[config.mk]
export PLATFORM = asap7
export DESIGN_NAME = mips_multicycle_ctrl
export DESIGN_NICKNAME = d
export VERILOG_FILES = /design/src/rtl/mips_pkg.sv /design/src/rtl/mips_multicycle_ctrl.sv
export SDC_FILE = /design/constraint.sdc
export NUM_CORES = 1
export LEC_CHECK = 0
export BUFFER_PORTS_ARGS = -buffer_cell BUFx4_ASAP7_75t_R
export CORE_UTILIZATION = 50
export CORNER = BC
export DETAILED_ROUTE_END_ITERATION = 10
export PLACE_DENSITY = 0.81
export SYNTH_ARGS = -nofsm -noshare
export SYNTH_HDL_FRONTEND = slang
export SYNTH_SLANG_ARGS = --single-unit
[constraint.sdc]
# times in ps, capacitances in fF
create_clock -name clk -period 180 [get_ports clk]
set_input_delay 9 -clock clk [delete_from_list [all_inputs] [get_ports clk]]
set_output_delay 9 -clock clk [all_outputs]
set_load 2 [all_outputs]
[src/rtl/mips_pkg.sv]
// Shared MIPS definitions: instruction fields, controller state codes and
// datapath select encodings used by the multicycle controller.
package mips_pkg;

    localparam logic [5:0] OP_RTYPE = 6'b000000;
    localparam logic [5:0] OP_J     = 6'b000010;
    localparam logic [5:0] OP_JAL   = 6'b000011;
    localparam logic [5:0] OP_BEQ   = 6'b000100;
    localparam logic [5:0] OP_ADDI  = 6'b001000;
    localparam logic [5:0] OP_ADDIU = 6'b001001;
    localparam logic [5:0] OP_ORI   = 6'b001101;
    localparam logic [5:0] OP_LUI   = 6'b001111;
    localparam logic [5:0] OP_LW    = 6'b100011;
    localparam logic [5:0] OP_SW    = 6'b101011;

    localparam logic [5:0] FN_JR    = 6'b001000;

    typedef enum logic [3:0] {
        S_FETCH    = 4'd0,
        S_DECODE   = 4'd1,
        S_MEM_ADDR = 4'd2,
        S_MEM_RD   = 4'd3,
        S_MEM_WB   = 4'd4,
        S_MEM_WR   = 4'd5,
        S_R_EXEC   = 4'd6,
        S_R_WB     = 4'd7,
        S_I_EXEC   = 4'd8,
        S_I_WB     = 4'd9,
        S_BRANCH   = 4'd10,
        S_JUMP     = 4'd11,
        S_JAL      = 4'd12,
        S_JR       = 4'd13,
        S_HALT     = 4'd14
    } state_t;

    localparam logic [1:0] REGDST_RT   = 2'b00;
    localparam logic [1:0] REGDST_RD   = 2'b01;
    localparam logic [1:0] REGDST_RA   = 2'b10;

    localparam logic [1:0] M2R_ALUOUT  = 2'b00;
    localparam logic [1:0] M2R_MDR     = 2'b01;
    localparam logic [1:0] M2R_PC      = 2'b10;

    localparam logic [2:0] SRCB_B      = 3'b000;
    localparam logic [2:0] SRCB_FOUR   = 3'b001;
    localparam logic [2:0] SRCB_SEXT   = 3'b010;
    localparam logic [2:0] SRCB_SEXT2  = 3'b011;
    localparam logic [2:0] SRCB_ZEXT   = 3'b100;

    localparam logic [1:0] ALUOP_ADD   = 2'b00;
    localparam logic [1:0] ALUOP_SUB   = 2'b01;
    localparam logic [1:0] ALUOP_FUNCT = 2'b10;
    localparam logic [1:0] ALUOP_IMM   = 2'b11;

    localparam logic [1:0] PCSRC_ALU    = 2'b00;
    localparam logic [1:0] PCSRC_ALUOUT = 2'b01;
    localparam logic [1:0] PCSRC_JUMP   = 2'b10;
    localparam logic [1:0] PCSRC_REGA   = 2'b11;

    localparam logic [1:0] HC_NONE     = 2'b00;
    localparam logic [1:0] HC_ILLEGAL  = 2'b01;
    localparam logic [1:0] HC_TIMEOUT  = 2'b10;

    // States that issue a memory access and wait on mem_ready.
    function automatic logic is_mem_state(state_t s);
        return (s == S_FETCH) || (s == S_MEM_RD) || (s == S_MEM_WR);
    endfunction

endpackage

[src/rtl/mips_multicycle_ctrl.sv]
// Multicycle MIPS sequencing controller: steps the shared datapath through
// fetch/decode/execute/memory/writeback with a mem_ready handshake and timeout.
module mips_multicycle_ctrl
    import mips_pkg::*;
#(
    parameter int WAIT_LIMIT = 0
) (
    input  logic       clk,
    input  logic       reset,
    input  logic [5:0] opcode,
    input  logic [5:0] funct,
    input  logic       zero,
    input  logic       mem_ready,
    output logic       pc_en,
    output logic       iord,
    output logic       mem_read,
    output logic       mem_write,
    output logic       ir_write,
    output logic       mdr_write,
    output logic       reg_write,
    output logic [1:0] reg_dst,
    output logic [1:0] mem_to_reg,
    output logic       alu_src_a,
    output logic [2:0] alu_src_b,
    output logic [1:0] alu_op,
    output logic [1:0] pc_source,
    output logic       instr_done,
    output logic       halted,
    output logic [1:0] halt_cause,
    output logic [3:0] state
);

    localparam bit         TIMEOUT_EN = (WAIT_LIMIT != 0);
    localparam logic [7:0] LIMIT_M1   = 8'(WAIT_LIMIT - 1);

    state_t     cur;
    state_t     nxt;
    logic [7:0] wait_cnt;
    logic [1:0] cause_q;
    logic [1:0] entry_cause;
    logic       waiting;
    logic       timeout;
    logic       pc_write;
    logic       pc_write_cond;

    assign waiting = is_mem_state(cur) && !mem_ready;
    // The cycle in which the count would reach the limit is the last one waited.
    assign timeout = TIMEOUT_EN && waiting && (wait_cnt == LIMIT_M1);

    always_ff @(posedge clk or posedge reset) begin
        if (reset) begin
            cur      <= S_FETCH;
            wait_cnt <= 8'd0;
            cause_q  <= HC_NONE;
        end else begin
            cur <= nxt;
            if (nxt != cur)
                wait_cnt <= 8'd0;
            else if (waiting)
                wait_cnt <= wait_cnt + 8'd1;
            if ((nxt == S_HALT) && (cur != S_HALT))
                cause_q <= entry_cause;
        end
    end

    always_comb begin
        nxt         = cur;
        entry_cause = HC_NONE;
        case (cur)
            S_FETCH: begin
                if (mem_ready) begin
                    nxt = S_DECODE;
                end else if (timeout) begin
                    nxt         = S_HALT;
                    entry_cause = HC_TIMEOUT;
                end
            end
            S_DECODE: begin
                case (opcode)
                    OP_LW, OP_SW:                      nxt = S_MEM_ADDR;
                    OP_RTYPE:                          nxt = (funct == FN_JR) ? S_JR : S_R_EXEC;
                    OP_ADDI, OP_ADDIU, OP_ORI, OP_LUI: nxt = S_I_EXEC;
                    OP_BEQ:                            nxt = S_BRANCH;
                    OP_J:                              nxt = S_JUMP;
                    OP_JAL:                            nxt = S_JAL;
                    default: begin
                        nxt         = S_HALT;
                        entry_cause = HC_ILLEGAL;
                    end
                endcase
            end
            S_MEM_ADDR: nxt = (opcode == OP_SW) ? S_MEM_WR : S_MEM_RD;
            S_MEM_RD: begin
                if (mem_ready) begin
                    nxt = S_MEM_WB;
                end else if (timeout) begin
                    nxt         = S_HALT;
                    entry_cause = HC_TIMEOUT;
                end
            end
            S_MEM_WR: begin
                if (mem_ready) begin
                    nxt = S_FETCH;
                end else if (timeout) begin
                    nxt         = S_HALT;
                    entry_cause = HC_TIMEOUT;
                end
            end
            S_MEM_WB, S_R_WB, S_I_WB,
            S_BRANCH, S_JUMP, S_JAL, S_JR: nxt = S_FETCH;
            S_R_EXEC: nxt = S_R_WB;
            S_I_EXEC: nxt = S_I_WB;
            S_HALT:   nxt = S_HALT;
            default:  nxt = S_FETCH;
        endcase
    end

    // Output decode is gated by reset so an in-flight access drops at once.
    always_comb begin
        pc_write      = 1'b0;
        pc_write_cond = 1'b0;
        iord          = 1'b0;
        mem_read      = 1'b0;
        mem_write     = 1'b0;
        ir_write      = 1'b0;
        mdr_write     = 1'b0;
        reg_write     = 1'b0;
        reg_dst       = REGDST_RT;
        mem_to_reg    = M2R_ALUOUT;
        alu_src_a     = 1'b0;
        alu_src_b     = SRCB_B;
        alu_op        = ALUOP_ADD;
        pc_source     = PCSRC_ALU;
        instr_done    = 1'b0;
        if (!reset) begin
            case (cur)
                S_FETCH: begin
                    mem_read  = 1'b1;
                    alu_src_b = SRCB_FOUR;
                    ir_write  = mem_ready;
                    pc_write  = mem_ready;
                end
                S_DECODE: alu_src_b = SRCB_SEXT2;
                S_MEM_ADDR: begin
                    alu_src_a = 1'b1;
                    alu_src_b = SRCB_SEXT;
                end
                S_MEM_RD: begin
                    mem_read  = 1'b1;
                    iord      = 1'b1;
                    mdr_write = mem_ready;
                end
                S_MEM_WB: begin
                    reg_write  = 1'b1;
                    mem_to_reg = M2R_MDR;
                    instr_done = 1'b1;
                end
                S_MEM_WR: begin
                    mem_write  = 1'b1;
                    iord       = 1'b1;
                    instr_done = mem_ready;
                end
                S_R_EXEC: begin
                    alu_src_a = 1'b1;
                    alu_op    = ALUOP_FUNCT;
                end
                S_R_WB: begin
                    reg_write  = 1'b1;
                    reg_dst    = REGDST_RD;
                    instr_done = 1'b1;
                end
                S_I_EXEC: begin
                    alu_src_a = 1'b1;
                    alu_op    = ((opcode == OP_ORI) || (opcode == OP_LUI)) ? ALUOP_IMM : ALUOP_ADD;
                    alu_src_b = (opcode == OP_ORI) ? SRCB_ZEXT : SRCB_SEXT;
                end
                S_I_WB: begin
                    reg_write  = 1'b1;
                    instr_done = 1'b1;
                end
                S_BRANCH: begin
                    alu_src_a     = 1'b1;
                    alu_op        = ALUOP_SUB;
                    pc_write_cond = 1'b1;
                    pc_source     = PCSRC_ALUOUT;
                    instr_done    = 1'b1;
                end
                S_JUMP: begin
                    pc_write   = 1'b1;
                    pc_source  = PCSRC_JUMP;
                    instr_done = 1'b1;
                end
                S_JAL: begin
                    pc_write   = 1'b1;
                    pc_source  = PCSRC_JUMP;
                    reg_write  = 1'b1;
                    reg_dst    = REGDST_RA;
                    mem_to_reg = M2R_PC;
                    instr_done = 1'b1;
                end
                S_JR: begin
                    pc_write   = 1'b1;
                    pc_source  = PCSRC_REGA;
                    instr_done = 1'b1;
                end
                default: ;
            endcase
        end
    end

    assign pc_en      = pc_write | (pc_write_cond & zero);
    assign halted     = (cur == S_HALT);
    assign halt_cause = cause_q;
    assign state      = cur;

endmodule

==> results of run 1 <==
==> final cells by class <==
| type | instances | area (µm²) | share of cell area [%] |
|---|---|---|---|
| Tap cell | 38 | 1.108 | 5.135 |
| Clock buffer | 4 | 0.2916 | 1.351 |
| Tie cell | 6 | 0.2624 | 1.216 |
| Multi-Input combinational cell | 92 | 10.31 | 47.77 |
| Sequential cell | 5 | 1.895 | 8.784 |
| Inverter | 19 | 1.064 | 4.932 |
| Timing Repair Buffer | 62 | 6.648 | 30.81 |
==> cell usage in the layout, fill, tap and decap left out, types with 6 or more instances in the layout <==
master / n
AND3x1: 10
NOR2x1: 6
BUFx4: 31
INVx1: 11
BUFx6f: 6
AND2x2: 7
BUFx4f: 9
BUFx3: 14
AO21x1: 7
==> critical path, stage by stage (launching register included) <==
cell and delay (ps):
DFFASRHQNx1 46, BUFx3 25, NAND2x2 14, OAI21x1 7, AO32x1 22, AND2x2 14
BUFx4 18
==> timing repair <==
item | 4_1_cts | 5_1_grt
endpoints found under the setup margin | 11 | 14
gates cloned | 1 | 0
pin swaps | 8 | 8
hold buffers | 1 | 0
gates resized for setup | 10 | 21
endpoints found under the hold margin | 5 | 0
setup buffers | 7 | 5
==> routing by layer <==
metal  GRT usage (%)  wire, µm  up-vias
M1                 -         -      557
M2             16.59       120      737
M3             19.05       204       89
M4             3.818        45       17
M5             2.409         9        0
M6                 0         0        0
M7                 0         0        -
==> worst paths after layout <==
| path | from | slack, ps | end |
|---|---|---|---|
| setup reg to reg | state[1]$_DFF_PP0_ | 3 | halt_cause[0]$_DFFE_PP0P_ |
| setup / recovery | state[2]$_DFF_PP0_ | -4 | reg_write |
| max in group asynchronous | reset | 161 | halt_cause[0]$_DFFE_PP0P_ |
| min in group clk | opcode[1] | 22 | halt_cause[0]$_DFFE_PP0P_ |
| hold / removal | reset | 6 | state[2]$_DFF_PP0_ |
| hold reg to reg | halt_cause[0]$_DFFE_PP0P_ | 50 | halt_cause[0]$_DFFE_PP0P_ |
==> through the flow <==
stage / hold WS, ps / setup TNS, ps / total power (W) / setup WS, ps / instance area (µm²)
2_1_floorplan: 2.311 / 0 / 0.0005400 / 21.78 / 14.16
3_3_place_gp: 27.74 / 0 / 0.0006531 / 12.94 / 18.91
3_5_place_dp: 27.78 / 0 / 0.0006585 / 11.60 / 18.91
4_1_cts: 5.337 / -15.76 / 0.0007730 / -6.153 / 20.32
5_1_grt: 6.659 / -26.95 / 0.0008866 / -7.826 / 21.58
6_report: 5.893 / -8.782 / 0.0008606 / -4.146 / 21.58
==> registers in the layout (all words and copies together), names as in the netlist <==
signal,flops
state,4
halt_cause,1
==> power groups by stage <==
stage               registers [W]  clock network, W  logic [W]
detailed placement      0.0000867                 0   0.000572
floorplan               0.0000712                 0   0.000469
global placement        0.0000867                 0   0.000566
finish                  0.0000817         0.0000469   0.000732
CTS                     0.0000833         0.0000467   0.000643
global route            0.0000825         0.0000493   0.000755
==> kinds of logic (layout without fill, tap and decap cells) <==
group,count (synthesis),after routing
other cells,2,6
buf+inv,30,85
simple gates,62,62
xor+xnor,3,3
compound gates,27,27
flops,5,5
==> Yosys cell counts, types with 2 or more instances <==
library cell and number:
NOR2x1 7, DFFASRHQNx1 5, AND4x1 2, BUFx2 3, AND5x1 2, BUFx3 2, BUFx6f 4, OAI21x1 2
OA21x2 5, INVx1 12, AO21x1 7, AND2x2 10, OR4x1 3, OR3x1 5, OR2x2 2, AO32x1 3
XNOR2x2 2, OR3x2 2, AND3x1 11, OR5x1 2, INVx2 5, AOI21x1 2, OA211x2 2, NAND2x1 9
==> flow_metrics.tcl, run 1 <==
set metrics [dict create \
    worst_pin_slew_ps 47.36 \
    internal_power_w 0.0004853 \
    critical_path_class "reg2out" \
    cts_tree "done" \
    comb_power_share_pct 85.1 \
    status "finished with violations" \
    synth.cell_area_um2 13.98 \
    cts_sinks 5 \
    fin_crit_sh_pct 102.3 \
    synth_xor_area_share_pct 3.441 \
    pwr-share-seq_pct 9.5 \
    yosysTopAreaCellShare_pct 13.56 \
    finalNetCount 205 \
    die_w_um 7.288 \
    synth_area_leaders "DFFASRHQNx1 14%, AND3x1 6.9%, AND2x2 6.3%" \
    grt_overflow 0 \
    fp-row-count 19 \
    post_drt_wl_per_cell_um 1.681 \
    path_max_fanout 10 \
    rr_worst_depth 6 \
    fmax_ghz 5.430 \
    ant_nets 0 \
    crit_required_ps 171 \
    place_congestion 0.4781 \
    cts.path.max_buffers 2 \
    drc 0 \
    min_path_type "in2async" \
    coreArea_um2 26.87 \
    utilization_pct 80.30 \
    n_antenna_cell 0 \
    dr.pass1.iters 2 \
    rsz0062_at_grt "yes" \
    ys_async_sr_fraction_pct 100.0 \
    initial_core_util_pct 52.03 \
    yosysWarnings 1 \
    dp_hpwl_um 283.7 \
    violations "setup timing" \
    synth_top_area_cell "DFFASRHQNx1" \
    synth-simple-area-share_pct 43.69 \
    wirelength_um 380 \
    setup_ws_ps -4.146 \
    power.share.clock_pct 5.5 \
    power.density_nw_per_um2 39880 \
    ir_drop_mv 21.13 \
    die_area_um2 53.11 \
    synth_comb_area_leader "simple AND/OR/NAND/NOR gates" \
    drt_iter0_drc 36 \
    ys.flop_type "DFFASRHQNx1" \
    grt_pass1_wl_um 593 \
    io_buffer_count 41 \
    area_growth_pct 54.33 \
    numCtsBuffers 3 \
    setup_viol 3 \
    synth.yosys.seq_area_share_pct 13.56 \
    drv_cap 0 \
    dp_cells 208 \
    synth_compound_gate_area_share_pct 22.42 \
    routed-via-count 1400 \
    ys_types 44 \
    grt_usage_pct 8.636 \
    crit_arrival_ps 175 \
    syn_inst 129 \
    htree_levels 1 \
    syn_area_per_cell_um2 0.1084 \
    drive_gt1_share_pct 59.57 \
    grt_start_max_net_pins 11 \
    slew_headroom_pct 85.20 \
    yosys_register_bits 5 \
    viasPerCell 6.195 \
    cp-start-kind "flop" \
    die_y_um 7.288 \
    min_period_ps 184.1 \
    p_sw_share_pct 43.61 \
    fillers 142 \
    switching_power_w 0.0003753 \
    grt_pass1_vias 1357 \
    finalHoldViolations 0 \
    insertion_delay_ps 26 \
    final_cells 226 \
    skew_ps 1.079 \
    cts_root_buffer "BUFx2" \
    top_level_ports 43 \
    synth_fa_ha_area_share_pct 0 \
    end_kind "primary output" \
    leakage_nw 15.38 \
    drv_slew 0 \
    path_clk_slew_ps 9 \
]
Power figures use the tool's default switching activity.
==> run 2, diff against run 1 <==
CORE_ASPECT_RATIO = 0.7   (was default)
==> run 2 against run 1 <==
  * The run still ends with setup timing unresolved
  * Sequential share of layout area about the same
  * Worst hold slack improved by 0.81 ps
  * Die area increased by 0.63%
  * Via count increased by 5.7%
  * Combinational power increased by 1%
  * Wire length increased by 2.9%
  * Count of clock-buffer cells in the layout unchanged
  * Clock power decreased by 1%
  * Power increased by 1.2%
  * Critical path type unchanged
==> flow_metrics.tcl, run 2 (synthesis gave the netlist of run 1 again) <==
set metrics [dict create \
    cts_tree "done" \
    ant_nets 0 \
    wirelength_m2_um 130 \
    post_drt_wl_per_cell_um 1.746 \
    reg2reg_slack_ps -1 \
    wirelength_um 391 \
    largest_register_ffs 4 \
    finalNetCount 209 \
    rsz0062_at_grt "yes" \
    dpl_cell_area_um2 18.79 \
    setup_viol 4 \
    dr.pass1.iters 2 \
    drv_slew 0 \
    grt_usage_pct 9.071 \
    coreArea_um2 27.06 \
    cp-start-kind "flop" \
    power_w 0.0008708 \
    top_level_ports 43 \
    min_period_ps 184.6 \
    skew_ps 1.265 \
    violations "setup timing" \
    cts_sinks 5 \
    critical-path-slowest-cell "DFFASRHQNx1" \
    grt_pass1_vias 1405 \
    viasPerCell 6.607 \
    slowest_delay_ps 56 \
    rr_startpoint "state[1]$_DFF_PP0_" \
    dp_hpwl_um 291.1 \
    cp.buffers_inverters 2 \
    area_growth_pct 54.43 \
    crit_required_ps 171 \
    die_w_um 8.320 \
    power.density_nw_per_um2 40330 \
    crit_arrival_ps 176 \
    fin_area_um2 21.59 \
    die_area_um2 53.45 \
    end_kind "primary output" \
    drv_cap 0 \
    routed-via-count 1480 \
    place_congestion 0.5011 \
    worst_pin_slew_ps 42.95 \
    final_common_cell "BUFx4" \
    slew_headroom_pct 86.58 \
    fmax_ghz 5.418 \
    insertion_delay_ps 26 \
    grt_pass1_wl_um 619 \
    htree_levels 1 \
    status "finished with violations" \
    critical_path_class "reg2out" \
    grt_start_max_net_pins 13 \
    m3_length_um 184 \
    die_y_um 6.424 \
    io_buffer_count 41 \
    ir_drop_mv 7.294 \
    cts.path.max_buffers 2 \
    cts_root_buffer "BUFx2" \
    drt_iter0_drc 20 \
    path_clk_slew_ps 9 \
    crit_path_cell_trace "BUFx6f, OA211x2, OR2x2, AO21x1, BUFx4f" \
    r2r_end "halt_cause[0]$_DFFE_PP0P_" \
    finalHoldViolations 0 \
    route.m4.wl_um 55 \
    critical_path.top_delay_family "flip-flops" \
    dp_worst_setup_slack_ps 7.708 \
    fin_crit_sh_pct 102.5 \
    numCtsBuffers 3 \
    path_max_fanout 5 \
    rr_worst_depth 6 \
    final_cells 224 \
    n_antenna_cell 0 \
    dp_cells 202 \
    leakage_nw 15.59 \
    final_cell_mix "29 x BUFx4, 16 x BUFx3, 11 x INVx1, 10 x AND3x1, 10 x BUFx4f" \
    initial_core_util_pct 51.67 \
    min_path_type "in2async" \
    fp-row-count 16 \
    setup_ws_ps -4.582 \
    grt_overflow 0 \
    drc 0 \
    drive_gt1_share_pct 60.42 \
]
-- run 2: cell count changes in the layout (fill, tap and decap cells not counted), moves of 2 or more --
| cell | delta |
|---|---|
| INVx2 | +2 |
| AND2x2 | +2 |
| BUFx3 | +2 |
| AND2x4 | -2 |
| BUFx6f | +2 |
| BUFx4 | -2 |
-- run 2: what timing repair did --
item	4_1_cts	5_1_grt
cloned	0	1
setup buffers	12	4
hold buffers	1	0
pin swaps	12	6
endpoints found under the setup margin	16	19
gates resized for setup	16	12
hold endpoints to repair	5	0
-- run 2: stage by stage --
step / util (%) / setup TNS, ps / hold slack [ps]
5_1_grt: 79.80 / -59.77 / 6.034
3_5_place_dp: 69.45 / 0 / 27.59
3_3_place_gp: 69.45 / 0 / 27.48
6_report: 79.80 / -11.84 / 6.708
4_1_cts: 77.05 / -10.53 / 5.605
2_1_floorplan: - / 0 / 2.311
-- run 2: per-layer routing --
metal  GRT usage, %  vias to the layer above  part of all wire [%]
M4            3.456                       31                    14
M1                -                      565                     -
M6                0                        0                     0
M2            19.96                      751                    33
M7                0                        -                     0
M3            17.58                      133                    47
M5            3.394                        0                   5.4
-- run 2: layout make-up --
class	count	area, µm²
Multi-Input combinational cell	92	10.09
Inverter	19	1.021
Timing Repair Buffer	66	7.100
Fill cell	125	5.468
Tie cell	6	0.2624
Sequential cell	5	1.895
Tap cell	32	0.9331
Clock buffer	4	0.2916
-- run 2: worst register-to-register path, stage by stage, from the launching register on --
cell and delay [ps]:
DFFASRHQNx1 54, BUFx3 24, NAND2x2 9, OR3x2 28, OR3x1 23, AOI211x1 14, OR2x2 17
-- run 2: worst max path at each step --
stage                                   from                        end  slack, ps  cells after the start
after detailed placement  state[2]$_DFF_PP0_  halt_cause[0]$_DFFE_PP0P_          8                      5
after global placement    state[2]$_DFF_PP0_                      pc_en         10                      5
after floorplan           state[2]$_DFF_PP0_  halt_cause[0]$_DFFE_PP0P_         22                      6
after CTS                 state[2]$_DFF_PP0_                      pc_en         -4                      5
after global routing      state[2]$_DFF_PP0_                      pc_en         -9                      5
final                     state[2]$_DFF_PP0_                      pc_en         -5                      5
-- run 2: where the power goes --
part,switching (W),total (W),leakage (nW),internal [W]
clock,0.0000172,0.0000463,0.174,0.0000291
sequential,0.0000196,0.0000836,0.577,0.0000640
combinational,0.000338,0.000741,14.8,0.000403
total,0.000374,0.000871,15.6,0.000496
